<file path="src/rtl/sar_search_ctrl_if.sv">
// Comparator-facing bus of the SAR search controller: start request, trial word out,
// comparator flags back in, and the search status/result.
interface sar_search_ctrl_if #(
    parameter int WIDTH = 4
);
    logic             start;
    logic [WIDTH-1:0] trial;
    logic             cmp_gt;
    logic             cmp_eq;
    logic             cmp_lt;
    logic             busy;
    logic             done;
    logic [WIDTH-1:0] result;
    logic             found;
    logic             err;

    modport master (
        output start, cmp_gt, cmp_eq, cmp_lt,
        input  trial, busy, done, result, found, err
    );

    modport slave (
        input  start, cmp_gt, cmp_eq, cmp_lt,
        output trial, busy, done, result, found, err
    );
endinterface

</file>
<file path="src/rtl/sar_search_ctrl.sv">
// Purpose: successive-approximation search of a target via an external magnitude comparator.
// Latency: WIDTH TRY cycles + 1 VERIFY cycle, done pulses the cycle after; SAR_EARLY_EXIT_EN can finish on the first equal trial.
// Backpressure: none; start is sampled only in IDLE and dropped otherwise (no queuing).
module sar_search_ctrl #(
    parameter int WIDTH = 4
) (
    input  logic              clk,
    input  logic              rst_n,
    sar_search_ctrl_if.slave  bus
);
    localparam int IDX_W = (WIDTH > 1) ? $clog2(WIDTH) : 1;
    localparam logic [WIDTH-1:0] TOP_BIT = {1'b1, {(WIDTH-1){1'b0}}};

    typedef enum logic [1:0] {
        IDLE,
        TRY,
        VERIFY,
        DONE
    } state_t;

    state_t           state, state_nxt;
    logic [IDX_W-1:0] idx, idx_nxt;
    logic [WIDTH-1:0] trial, trial_nxt;
    logic [WIDTH-1:0] result, result_nxt;
    logic             found, found_nxt;
    logic             err, err_nxt;
    logic [WIDTH-1:0] kept;
    logic             flags_ok;

    assign flags_ok = $onehot({bus.cmp_gt, bus.cmp_eq, bus.cmp_lt});

    always_comb begin
        state_nxt  = state;
        idx_nxt    = idx;
        trial_nxt  = trial;
        result_nxt = result;
        found_nxt  = found;
        err_nxt    = err;
        // Bit under test survives unless the target is below the trial.
        kept       = trial;
        if (bus.cmp_lt) begin
            kept[idx] = 1'b0;
        end

        case (state)
            IDLE: begin
                if (bus.start) begin
                    state_nxt  = TRY;
                    idx_nxt    = IDX_W'(WIDTH - 1);
                    trial_nxt  = TOP_BIT;
                    result_nxt = '0;
                    found_nxt  = 1'b0;
                    err_nxt    = 1'b0;
                end
            end
            TRY: begin
                if (!flags_ok) begin
                    state_nxt  = DONE;
                    trial_nxt  = '0;
                    result_nxt = '0;
                    found_nxt  = 1'b0;
                    err_nxt    = 1'b1;
                end
`ifdef SAR_EARLY_EXIT_EN
                else if (bus.cmp_eq) begin
                    state_nxt  = DONE;
                    result_nxt = trial;
                    found_nxt  = 1'b1;
                end
`endif
                else if (idx != '0) begin
                    idx_nxt            = idx - IDX_W'(1);
                    trial_nxt          = kept;
                    trial_nxt[idx_nxt] = 1'b1;
                end else begin
                    state_nxt = VERIFY;
                    trial_nxt = kept;
                end
            end
            VERIFY: begin
                state_nxt = DONE;
                if (!flags_ok) begin
                    trial_nxt  = '0;
                    result_nxt = '0;
                    found_nxt  = 1'b0;
                    err_nxt    = 1'b1;
                end else begin
                    result_nxt = trial;
                    found_nxt  = bus.cmp_eq;
                end
            end
            DONE: begin
                state_nxt = IDLE;
            end
            default: begin
                state_nxt = IDLE;
            end
        endcase
    end

    always_ff @(posedge clk or negedge rst_n) begin
        if (!rst_n) begin
            state  <= IDLE;
            idx    <= '0;
            trial  <= '0;
            result <= '0;
            found  <= 1'b0;
            err    <= 1'b0;
        end else begin
            state  <= state_nxt;
            idx    <= idx_nxt;
            trial  <= trial_nxt;
            result <= result_nxt;
            found  <= found_nxt;
            err    <= err_nxt;
        end
    end

    assign bus.trial  = trial;
    assign bus.result = result;
    assign bus.found  = found;
    assign bus.err    = err;
    assign bus.busy   = (state == TRY) || (state == VERIFY);
    assign bus.done   = (state == DONE);
endmodule
</file>
<file path="src/flat_wrapper.sv">
// flat-port wrapper written by rule: the top's interface ports become plain ports
module sar_search_ctrl_flat 
#(
    parameter int WIDTH = 4
)
  (clk, rst_n, bus_start, bus_cmp_gt, bus_cmp_eq, bus_cmp_lt, bus_trial, bus_busy, bus_done, bus_result, bus_found, bus_err);
  sar_search_ctrl_if #(.WIDTH(WIDTH)) bus_i ();
  input  logic clk;
  input  logic rst_n;
  input wire logic [$bits(bus_i.start)-1:0] bus_start;
  input wire logic [$bits(bus_i.cmp_gt)-1:0] bus_cmp_gt;
  input wire logic [$bits(bus_i.cmp_eq)-1:0] bus_cmp_eq;
  input wire logic [$bits(bus_i.cmp_lt)-1:0] bus_cmp_lt;
  output wire logic [$bits(bus_i.trial)-1:0] bus_trial;
  output wire logic [$bits(bus_i.busy)-1:0] bus_busy;
  output wire logic [$bits(bus_i.done)-1:0] bus_done;
  output wire logic [$bits(bus_i.result)-1:0] bus_result;
  output wire logic [$bits(bus_i.found)-1:0] bus_found;
  output wire logic [$bits(bus_i.err)-1:0] bus_err;
  assign bus_i.start = bus_start;
  assign bus_i.cmp_gt = bus_cmp_gt;
  assign bus_i.cmp_eq = bus_cmp_eq;
  assign bus_i.cmp_lt = bus_cmp_lt;
  assign bus_trial = bus_i.trial;
  assign bus_busy = bus_i.busy;
  assign bus_done = bus_i.done;
  assign bus_result = bus_i.result;
  assign bus_found = bus_i.found;
  assign bus_err = bus_i.err;
  sar_search_ctrl #(.WIDTH(WIDTH)) u_core (.clk(clk), .rst_n(rst_n), .bus(bus_i));
endmodule
</file>
<file path="config.mk">
export PLATFORM = ihp-sg13g2
export DESIGN_NAME = sar_search_ctrl_flat
export DESIGN_NICKNAME = d
export VERILOG_FILES = /design/src/rtl/sar_search_ctrl_if.sv /design/src/rtl/sar_search_ctrl.sv /design/src/flat_wrapper.sv
export SDC_FILE = /design/constraint.sdc
export NUM_CORES = 1
export LEC_CHECK = 0
export BUFFER_PORTS_ARGS = -buffer_cell sg13g2_buf_1
export CAP_MARGIN = 15
export CELL_PAD_IN_SITES_DETAIL_PLACEMENT = 0
export CELL_PAD_IN_SITES_GLOBAL_PLACEMENT = 1
export CORE_AREA = 20 20 83 86
export DETAILED_ROUTE_END_ITERATION = 7
export DIE_AREA = 0 0 103 106
export PLACE_DENSITY_LB_ADDON = 0.1
export SYNTH_ARGS = -nofsm -noshare
export SYNTH_HDL_FRONTEND = slang
export SYNTH_SLANG_ARGS = --single-unit
</file>
<file path="constraint.sdc">
create_clock -name clk -period 2.1 [get_ports clk]
set_clock_uncertainty 0.15 [all_clocks]
set_input_delay 0.525 -clock clk [delete_from_list [all_inputs] [get_ports clk]]
set_output_delay 0.525 -clock clk [all_outputs]
set_load 0.01 [all_outputs]
</file>
### Word level (Yosys, flattened, before mapping)

Cells that the tools add are included.

* output and inout bits: 12
* logic and storage cells: 67
* bits of input ports: 6
* register bits: 14

* bitwise logic cells: 3
* reduce and logical (&&, ||, !) cells: 14
* eq/ne operators: 10
* $lt $le $gt $ge: 4
* multiplexer cells: 27
* add/sub/neg operators: 3

Operator list (number)
* 4-bit two-way mux: 7
* 4-bit one-hot mux with 3 select lines: 2
* 2-bit two-way mux: 6
* 2-bit one-hot mux with 4 select lines: 1
* 2-bit by 3-bit < comparator with 1-bit output, second input constant: 2
* 1-bit two-way mux: 6
* 2-bit != test, second input constant: 3
* 3-bit AND reduction: 2
* 2-bit nonzero test: 3
* 4-bit AND: 1
* 1-bit demux with 2-bit select: 2
* 2-bit by 1-bit == test with 1-bit output, second input constant: 2
* 2-bit == test, second input constant: 2
* 2-bit by 1-bit >= comparator with 1-bit output, second input constant: 2
* 2-bit by 1-bit != test with 1-bit output, second input constant: 2
* 4-bit NOT: 1
* 4-bit bitwise OR: 1
* 2-bit one-hot mux with 2 select lines: 1
* 2-bit AND reduction: 2
* 4-bit AND reduction: 1
* 3-bit != test, second input constant: 1
* 1-bit one-hot mux with 3 select lines: 1
* 3-bit nonzero test: 1
* 1-bit by 1-bit adder with 2-bit output: 1
* 7 further kinds: 8

### Longest topological paths before layout

Gate-level depths: netlist of run 1.

* depth after elaboration: 11
* gate-level depth with buffers: 6
* mapped depth without buffers: 4

### Worst setup path after synthesis of run 1

Ideal clock, no wire load.

* path kind: input to register
* from: input bus_cmp_lt
* to: register u_core.found (netlist: u_core.bus.found)
* stages on the path: 5
* data required time: 1824 ps
* arrival: 1094 ps
* path buffers: 1
* slack: 729 ps
* setup time: 126 ps
* cells stage by stage: buf_8 xor2_1 mux2_2 nor3_2 o21ai_1

* cells in the longest elaborated chain, start to end: 5
* elaborated cells between the ends (all ways): 7
* classes of those cells: add/sub (2); eq/ne (2); mux (2); reduce/logical (1)

RTL lines
* start, declared: RTL line flat_wrapper.sv:13 `input wire logic [$bits(bus_i.cmp_lt)-1:0] bus_cmp_lt;`
* 1-bit by 1-bit adder with 2-bit output (implied by the code) *: RTL line sar_search_ctrl.sv:30 `assign flags_ok = $onehot({bus.cmp_gt, bus.cmp_eq, bus.cmp_lt});`
* 2-bit by 1-bit adder with 2-bit output (implied by the code) *: RTL line sar_search_ctrl.sv:30
* 2-bit by 1-bit == test with 1-bit output *: RTL line sar_search_ctrl.sv:30
* 1-bit two-way mux or 2-bit != test (tied branches)
* 1-bit one-hot mux with 3 select lines or 3-bit AND reduction (tied branches)
* end signal, assigned: RTL line sar_search_ctrl.sv:114 `found <= found_nxt;`
* end, declared: RTL line sar_search_ctrl.sv:25 `logic found, found_nxt;`

Every way passes the cells marked *; elsewhere a longest branch is shown, timed or not.
A chain may end at the register's enable or synchronous reset.

### Worst setup path after layout of run 1

* from: register u_core.state[0]
* to: output bus_busy

* cells in the longest elaborated chain, start to end: 2
* elaborated cells between the ends (all ways): 3
* classes of those cells: eq/ne (2); reduce/logical (1)

RTL lines
* start, declared: RTL line sar_search_ctrl.sv:21 `state_t state, state_nxt;`
* start signal, assigned: RTL line sar_search_ctrl.sv:110 `state <= state_nxt;`
* 2-bit by 1-bit == test with 1-bit output or 2-bit == test (tied branches): RTL line sar_search_ctrl.sv:123 `assign bus.busy = (state == TRY) || (state == VERIFY);`
* 1-bit logical OR *: RTL line sar_search_ctrl.sv:123
* end, declared: RTL line flat_wrapper.sv:15 `output wire logic [$bits(bus_i.busy)-1:0] bus_busy;`

Marked as above.

==> reports/results.tsv, run 1 <==
stage	metric	value	unit
floorplanning	tap-cell-count	0	
finish	fin_area	0.00160	sq mm
run	drv_cap	0	
route	wl_metal3	1.18	mm
place	portBuffers	17	
setup_path	endpoint_kind	output port	
route	finalWirelength	2.81	mm
logic_synthesis	ys_top_cells_by_area	dfrbpq_1 47%, o21ai_1 9.2%, nand3_1 6.8%	
sta	fmax	601	MHz
logic_synthesis	synth_fp_nets	100	
sta	min_period	1.66	ns
logic_synthesis	synth_top_area_frac	0.466	
route	metal4_length	0	um
logic_synthesis	yosysSeqAreaShare	0.466	
clock_network	cts.sinks	14	
floorplanning	die-area	0.0109	sq mm
global_route	grt_pass1_vias	733	
sta	rsz0062_at_grt	no	
route	drc	0	
outcome	outcome	finished, final reports clean	
clock_network	root_buffer	buf_2	
clock_network	cts_inserted_buffers	3	
setup_path	crit_fanout	8	
pwr	peakVddDrop	3430	uV
floorplanning	ios	18	
sta	report.final.slew_viol_count	0	
global_route	grt_max_degree	9	
route	ant_nets	0	
clock_network	cts_hold_buf	0	
sta	setup_viol	0	
sta	whs	0.150	ns
clock_network	htreeDepth	1	
global_route	antenna_found_initial	0	
setup_path	slowest_delay	0.29	ns
clock_network	cts_setup_buffers	0	
place	gp_congestion	0.487	
logic_synthesis	synth.avg_cell_area	15.7	sq um
floorplanning	chipWidth	103	um
logic_synthesis	synth_largest_area_cell	dfrbpq_1	
finish	drive_gt1_frac	0.0776	
floorplanning	core_area	0.00377	sq mm
finish	diodes	0	
route	viasPerCell	6.13	
sta	worst_pin_slew	0.296	ns
route	drt-initial-drc-count	57	
sta	fanout_violations	0	
sta	hold_viol	0	
clock_network	clk_latency	0.17	ns
finish	synthToLayoutAreaGrowth	8.63	%
global_route	globalRouteOverflowTotal	0	
floorplanning	num_rows	16	
logic_synthesis	synth_seq_cells	14	
global_route	grt_pass1_wl	4.48	mm
route	wl_per_cell	24.2	um
logic_synthesis	synth.cell_area	0.00147	sq mm
setup_path	crit_type	register to output port	
hold_path	min_path_type	register to register	
clock_network	cts_max_path_buffers	2	
route	drt_pass1_iterations	4	
sta	timing.final.crit_share	0.792	
place	hpwlAfterDp	2.28	mm
floorplanning	start_util	0.390	
sta	setup_tns	0	ns
pwr	power_density	536	mW/mm^2
setup_path	path_buf_inv	2	
logic_synthesis	yosys_warnings	1	
route	metal2_length	1.63	mm
clock_network	clk_pin_slew	0.08	ns
setup_path	crit_family	flip-flops	
place	placed_area	0.00157	sq mm
global_route	grt_usage	0.0375	
logic_synthesis	synth_cells	94	
setup_path	arrival	0.99	ns
setup_path	cp-start-kind	register	
clock_network	cts_tree	built	
pwr	leakage	136	nW
setup_path	critPathSlowestCell	dfrbpq_1	
sta	maxSlewHeadroom	0.882	
setup_path	path_cells	inv_1 -> nor2_2 -> or2_1 -> buf_1	
route	dr_total_vias	711	
setup_path	required	1.42	ns
logic_synthesis	synth_cell_types	26	
finish	num-nets-final	124	
floorplanning	die_h	106	um
clock_network	postCtsResizedCells	0	
pwr	p_total	856	uW
-- synthesized netlist by cell type (all sizes together) --
| cell | instances |
|---|---|
| o21ai | 15 |
| dfrbpq | 14 |
| nand3 | 11 |
| nor2 | 8 |
| inv | 7 |
| nand2 | 7 |
| buf | 4 |
| nand4 | 4 |
| nor3 | 4 |
| a221oi | 3 |
| or2 | 3 |
| a21oi | 2 |
| and2 | 2 |
| mux2 | 2 |
| nand2b | 2 |
| nor2b | 2 |
| a21o | 1 |
| a22oi | 1 |
| xnor2 | 1 |
| xor2 | 1 |
-- flip-flops by register name, indices dropped and copies added, names as in the netlist --
name and cells:
u_core.bus.found 1, u_core.idx 2, u_core.bus.err 1, u_core.bus.trial 4, u_core.state 2, u_core.bus.result 4
-- report_power, final --
part | internal (mW) | switching, mW | total (mW)
Sequential | 0.453 | 0.0425 | 0.495
Combinational | 0.0990 | 0.182 | 0.281
Clock | 0.0288 | 0.0511 | 0.0800
Total | 0.580 | 0.276 | 0.856
-- worst register-to-register path, stage delays in order, from the launching register on --
cell      delay (ns)
dfrbpq_1        0.20
buf_1           0.15
nor3_2          0.26
or2_1           0.19
nand2_1         0.08
o21ai_1         0.09
-- layout make-up --
| type | instances | area, sq um |
|---|---|---|
| clock buffer | 3 | 27.2 |
| timing repair buffer | 23 | 169 |
| inverter | 7 | 38.1 |
| sequential | 14 | 686 |
| fill | 258 | 2180 |
| multi-input combinational | 69 | 679 |
-- per-stage QoR --
stage,utilization,std cells,setup WS (ns)
2_1_floorplan,-,94,0.729
3_3_place_gp,0.416,113,0.471
3_5_place_dp,0.416,113,0.453
4_1_cts,0.424,116,0.419
5_1_grt,0.424,116,0.351
6_report,0.424,116,0.437
-- cells by family after synthesis --
| group | synth area share |
|---|---|
| simple gates | 0.265 |
| compound gates | 0.150 |
| flops | 0.466 |
| buf+inv | 0.0728 |
| xor+xnor | 0.0197 |
| mux | 0.0259 |
-- metal layers --
metal	global-route usage	up-vias
Metal1	-	385
Metal2	0.101	324
Metal3	0.0556	2
Metal4	0	0
Metal5	0	-
-- cells in the final DEF, fill, tap and decap left out, drive strengths merged, types with 3 or more instances in the layout --
cell	n
inv	7
a221oi	3
or2	3
nor2	8
nand4	4
nor3	4
nand3	11
dfrbpq	14
o21ai	15
nand2	7
buf	26
-- path summary, 6_finish.rpt --
kind,to,startpoint,cells past startpoint,slack [ns]
max,bus_busy,u_core.state[0],4,0.44
min,u_core.bus.result[1],u_core.bus.result[1],2,0.15
max reg2reg,u_core.bus.result[0],u_core.state[1],5,0.87
min reg2reg,u_core.bus.result[1],u_core.bus.result[1],2,0.15
max in group asynchronous,u_core.bus.result[1],rst_n,2,0.99
min in group asynchronous,u_core.idx[0],rst_n,1,0.52
No activity file was read; power rests on OpenSTA's default activity.
==> run 2, diff against run 1 <==
- CORE_AREA: 20 20 83 86 -> default
- CORE_MARGIN: default -> 20
- CORE_UTILIZATION: default -> 38
- DIE_AREA: 0 0 103 106 -> default
- clock period: 2.1 -> 1.45 ns (I/O delays scaled with it)
==> run 2 against run 1 <==
  * Count of clock-buffer cells in the layout is the same
  * First-iteration DRC count down 14%
  * Wire length up 0.96%
  * Sequential cell count is the same
  * Setup slack worse by 0.33 ns
  * Power increased by 47%
  * Critical path type unchanged
  * Critical endpoint unchanged
  * Largest power group unchanged
==> reports/results.tsv, run 2 (synthesis results as in run 1) <==
stage	metric	value	unit	change
clock_network	cts.sinks	14		unchanged
finish	drive_gt1_frac	0.0833		+0.00575
route	drc	0		unchanged
floorplanning	num_rows	15		-1
floorplanning	chipWidth	102	um	-0.75%
sta	timing.final.crit_share	0.924		
finish	top_regs	u_core.bus.result x4, u_core.bus.trial x4		
setup_path	arrival	0.83	ns	-0.16 ns
pwr	p_int	853	uW	+47%
sta	fmax	746	MHz	
floorplanning	ios	18		unchanged
clock_network	cts_hold_buf	0		unchanged
sta	report.final.slew_viol_count	0		unchanged
route	drt-initial-drc-count	49		-14%
finish	fin_area	0.00163	sq mm	+1.9%
setup_path	crit_type	register to output port		
pwr	power_density	774	mW/mm^2	+44%
finish	synthToLayoutAreaGrowth	10.7	%	
clock_network	cts_max_path_buffers	2		unchanged
sta	min_period	1.34	ns	
clock_network	clk_latency	0.18	ns	about the same
setup_path	rr_worst_depth	5		unchanged
sta	rsz0062_at_grt	no		
route	drt_pass1_iterations	4		unchanged
sta	setup_viol	0		unchanged
global_route	grt_pass1_vias	747		+1.9%
floorplanning	die-area	0.0105	sq mm	-4.3%
outcome	outcome	finished, final reports clean		
setup_path	endpoint_kind	output port		
hold_path	min_from	u_core.bus.found		
clock_network	cts_setup_buffers	0		unchanged
sta	hold_viol	0		unchanged
clock_network	htreeDepth	1		unchanged
sta	setup_tns	0	ns	unchanged
pwr	leakage	121	nW	-11%
pwr	peakVddDrop	5020	uV	+46%
sta	fanout_violations	0		unchanged
clock_network	cts_inserted_buffers	3		unchanged
sta	worst_pin_slew	0.212	ns	-0.0835 ns
route	dr_total_vias	715		+0.56%
pwr	combPwrFrac	0.339		+0.011
setup_path	rrSetupSlack	0.31	ns	-0.56 ns
clock_network	root_buffer	buf_2		
hold_path	holdPathStages	2		unchanged
clock_network	postCtsResizedCells	0		unchanged
finish	final_cell_mix	25 x buf_1, 15 x o21ai_1, 14 x dfrbpq_1		
setup_path	r2r_end	u_core.bus.result[3]		
pwr	clockPowerShare	0.094		about the same
pwr	p_seq_frac	0.567		-0.011
clock_network	clk_pin_slew	0.08	ns	about the same
clock_network	cts_tree	built		
sta	whs	0.152	ns	+0.00213 ns
global_route	antenna_found_initial	0		unchanged
setup_path	crit_fanout	6		-2
route	ant_nets	0		unchanged
floorplanning	die_h	102	um	-3.6%
pwr	p_sw_frac	0.323		+0.00126
place	gp_congestion	0.488		+0.37%
pwr	p_total	1.26	mW	+47%
place	portBuffers	17		unchanged
place	hpwlAfterDp	2.24	mm	-1.6%
route	finalWirelength	2.84	mm	+0.96%
global_route	grt_usage	0.0400		+0.00251
finish	layout_commonest_cell	buf_1		
run	drv_cap	0		unchanged
floorplanning	core_area	0.00351	sq mm	-7.0%
finish	num-nets-final	128		+3.2%
place	placed_area	0.00160	sq mm	+2.0%
floorplanning	start_util	0.419		+0.0292
setup_path	cp-start-kind	register		
route	wl_per_cell	23.6	um	-2.4%
global_route	grt_pass1_wl	4.63	mm	+3.4%
setup_path	required	0.94	ns	-0.48 ns
hold_path	min_path_type	register to register		
global_route	globalRouteOverflowTotal	0		unchanged
sta	maxSlewHeadroom	0.915		+0.0333
hold_path	whs_endpoint	u_core.bus.found		
global_route	grt_max_degree	9		unchanged
finish	diodes	0		unchanged
route	viasPerCell	5.96		-2.8%
setup_path	rr_startpoint	u_core.state[0]		
floorplanning	tap-cell-count	0		unchanged
pwr	power_switching	408	uW	+48%
[run 2: metal layers]
layer | wire, um | share of wire | vias up | global-route usage
Metal1 | - | - | 394 | -
Metal2 | 1510 | 0.53 | 317 | 0.103
Metal3 | 1310 | 0.46 | 4 | 0.0626
Metal4 | 17 | 0.0060 | 0 | 0
Metal5 | 0 | 0 | - | 0
[run 2: worst max-delay path by stage]
stage                                end  slack (ns)            start  cells after the start
floorplan               u_core.bus.found        0.24       bus_cmp_lt                      5
global placement    u_core.bus.result[2]        0.09       bus_cmp_gt                      6
detailed placement   u_core.bus.trial[2]        0.05       bus_cmp_gt                      6
CTS                             bus_busy        0.10  u_core.state[1]                      4
global route                    bus_busy        0.04  u_core.state[1]                      4
finish                          bus_busy        0.11  u_core.state[1]                      4
[run 2: area by class of cell]
type | count | area (sq um)
timing repair buffer | 27 | 200
inverter | 7 | 38.1
multi-input combinational | 69 | 679
clock buffer | 3 | 27.2
sequential | 14 | 686
fill | 232 | 1880
[run 2: through the flow]
step | setup slack, ns | util | std cells
global placement | 0.0901 | 0.456 | 117
detailed placement | 0.0500 | 0.456 | 117
global route | 0.0395 | 0.464 | 120
finish | 0.110 | 0.464 | 120
CTS | 0.103 | 0.464 | 120
floorplan | 0.242 | - | 94
[run 2: power groups by stage]
stage	sequential, mW	combinational [mW]	clock [mW]
final	0.715	0.428	0.119
after global routing	0.724	0.488	0.131
after global placement	0.724	0.431	0
after CTS	0.714	0.432	0.121
after detailed placement	0.726	0.427	0
after floorplan	0.719	0.290	0
[run 2: critical path, stage by stage (launching register included)]
cell and delay [ns]:
dfrbpq_1 0.28, inv_1 0.09, nor2_1 0.09, or2_1 0.10, buf_1 0.09
==> run 3, diff against run 2 <==
- CORE_UTILIZATION: 38 -> 25
- RECOVER_POWER: default -> 50
==> run 3 against run 2 <==
  * Critical path depth unchanged
  * Sequential cell count unchanged
  * Clock power up 24%
  * First-iteration DRC count down 12%
  * Setup slack better by 0.0082 ns
  * Final cell count up 1.7%
  * Cell area up 1.9%
  * Non-clock buffer count up 2
  * Largest power group unchanged
  * Register-to-register slack worse by 0.02 ns
  * Maximum frequency up 0.61%
  * Largest cell class unchanged
  * Via count up 4.1%
==> reports/results.tsv, run 3 (synthesis results as in run 1) <==
stage	metric	value	unit	change
finish	layout_commonest_cell	buf_1		
finish	fill_cells	387		+67%
sta	setup_viol	0		unchanged
clock_network	htreeDepth	1		unchanged
clock_network	cts_inserted_buffers	3		unchanged
floorplanning	start_util	0.268		-0.151
global_route	grt_usage	0.0326		-0.00736
place	dp_cells	119		+1.7%
finish	drive_gt1_frac	0.0820		-0.00137
sta	hold_viol	0		unchanged
route	ant_nets	0		unchanged
route	drt-initial-drc-count	43		-12%
pwr	power_density	786	mW/mm^2	+1.5%
setup_path	path_buf_inv	2		unchanged
global_route	grt_pass1_vias	794		+6.3%
clock_network	clk_latency	0.17	ns	about the same
route	wl_per_cell	24.9	um	+5.5%
floorplanning	tap-cell-count	0		unchanged
route	drt_pass1_iterations	4		unchanged
pwr	peakVddDrop	4310	uV	-14%
sta	rsz0062_at_grt	no		
floorplanning	die-area	0.0136	sq mm	+30%
floorplanning	core_area	0.00548	sq mm	+56%
sta	report.final.slew_viol_count	0		unchanged
sta	fanout_violations	0		unchanged
setup_path	required	0.94	ns	about the same
route	drc	0		unchanged
clock_network	cts_max_path_buffers	2		unchanged
finish	final_cell_mix	28 x buf_1, 15 x o21ai_1, 13 x dfrbpq_1		
hold_path	min_path_type	register to register		
setup_path	cp-start-kind	register		
setup_path	endpoint_kind	output port		
global_route	grt_max_degree	9		unchanged
sta	fmax	751	MHz	+0.61%
setup_path	crit_family	flip-flops		
sta	timing.final.crit_share	0.918		-0.00562
route	dr_total_vias	744		+4.1%
setup_path	crit_type	register to output port		
route	finalWirelength	3.04	mm	+7.3%
place	portBuffers	17		unchanged
clock_network	clk_pin_slew	0.05	ns	-0.03 ns
sta	worst_pin_slew	0.224	ns	+0.0118 ns
clock_network	root_buffer	buf_4		
global_route	grt_pass1_wl	5.04	mm	+8.9%
floorplanning	die_h	117	um	+14%
setup_path	crit_fanout	5		-1
clock_network	cts.sinks	14		unchanged
setup_path	critPathSlowestCell	dfrbpq_1		
finish	num-nets-final	130		+1.6%
setup_path	slowest_delay	0.25	ns	-0.03 ns
sta	maxSlewHeadroom	0.911		-0.00472
place	gp_congestion	0.484		-0.90%
global_route	antenna_found_initial	0		unchanged
pwr	leakage	242	nW	+100%
setup_path	arrival	0.82	ns	about the same
finish	diodes	0		unchanged
finish	synthToLayoutAreaGrowth	12.8	%	
finish	final_cells	122		+1.7%
clock_network	cts_setup_buffers	0		unchanged
floorplanning	num_rows	19		+4
run	drv_cap	0		unchanged
setup_path	path_cells	inv_1 -> nor2_1 -> or2_1 -> buf_1		
global_route	globalRouteOverflowTotal	0		unchanged
clock_network	cts_tree	built		
finish	multi_input_area	679	sq um	unchanged
route	viasPerCell	6.10		+2.4%
finish	top_regs	u_core.bus.result x4, u_core.bus.trial x4		
outcome	outcome	finished, final reports clean		
sta	setup_tns	0	ns	unchanged
floorplanning	ios	18		unchanged
place	hpwlAfterDp	2.57	mm	+15%
sta	min_period	1.33	ns	-0.00815 ns
floorplanning	chipWidth	117	um	+14%
finish	register_area	688	sq um	+0.26%
## run 3: through the flow
stage | hold slack (ns) | setup slack (ns) | utilization | area [sq um] | power, mW
2_1_floorplan | 0.147 | 0.242 | - | 1470 | 1.01
5_1_grt | 0.171 | 0.0365 | 0.303 | 1660 | 1.40
3_5_place_dp | 0.135 | 0.0414 | 0.296 | 1620 | 1.17
6_report | 0.145 | 0.118 | 0.303 | 1660 | 1.30
3_3_place_gp | 0.132 | 0.0781 | 0.296 | 1620 | 1.18
4_1_cts | 0.149 | 0.0598 | 0.304 | 1670 | 1.33
## run 3: metal layers
metal / wire (um) / vias to the layer above / global-route usage
Metal5: 0 / - / 0
Metal1: - / 399 / -
Metal2: 1580 / 337 / 0.0830
Metal3: 1410 / 8 / 0.0515
Metal4: 50 / 0 / 0
## run 3: area by class of cell
class | instances | share of cell area
clock buffers | 3 | 0.0262
inverters | 7 | 0.0230
repair buffers | 29 | 0.128
flip-flops and latches | 14 | 0.414
multi-input cells | 69 | 0.409
## run 3: where the power goes
group	switching (mW)	internal [mW]
combinational	0.258	0.158
sequential	0.0774	0.663
clock	0.0718	0.0762
## run 3: timing repair
item                                    in CTS  in global routing
endpoints found under the setup margin       0                  1
hold buffers                                 0                  0
gates resized for setup                      0                  1
## run 3: worst paths after layout
path / start / end / slack [ns] / depth (start not counted)
min in group asynchronous: rst_n / u_core.state[0] / 0.36 / 1
hold / removal: u_core.bus.result[0] / u_core.bus.result[0] / 0.14 / 2
max in group asynchronous: rst_n / u_core.state[1] / 0.50 / 2
hold reg to reg: u_core.bus.result[0] / u_core.bus.result[0] / 0.14 / 2
setup / recovery: u_core.state[1] / bus_busy / 0.12 / 4
setup reg to reg: u_core.state[1] / u_core.bus.found / 0.29 / 5
## run 3: worst min-delay path: cells and delay by family (launching register included)
kind             cells  cell delay [ns]
AO/OA/AOI/OAI        1             0.05
flip-flops           1             0.18
AND/OR/NAND/NOR      1             0.03
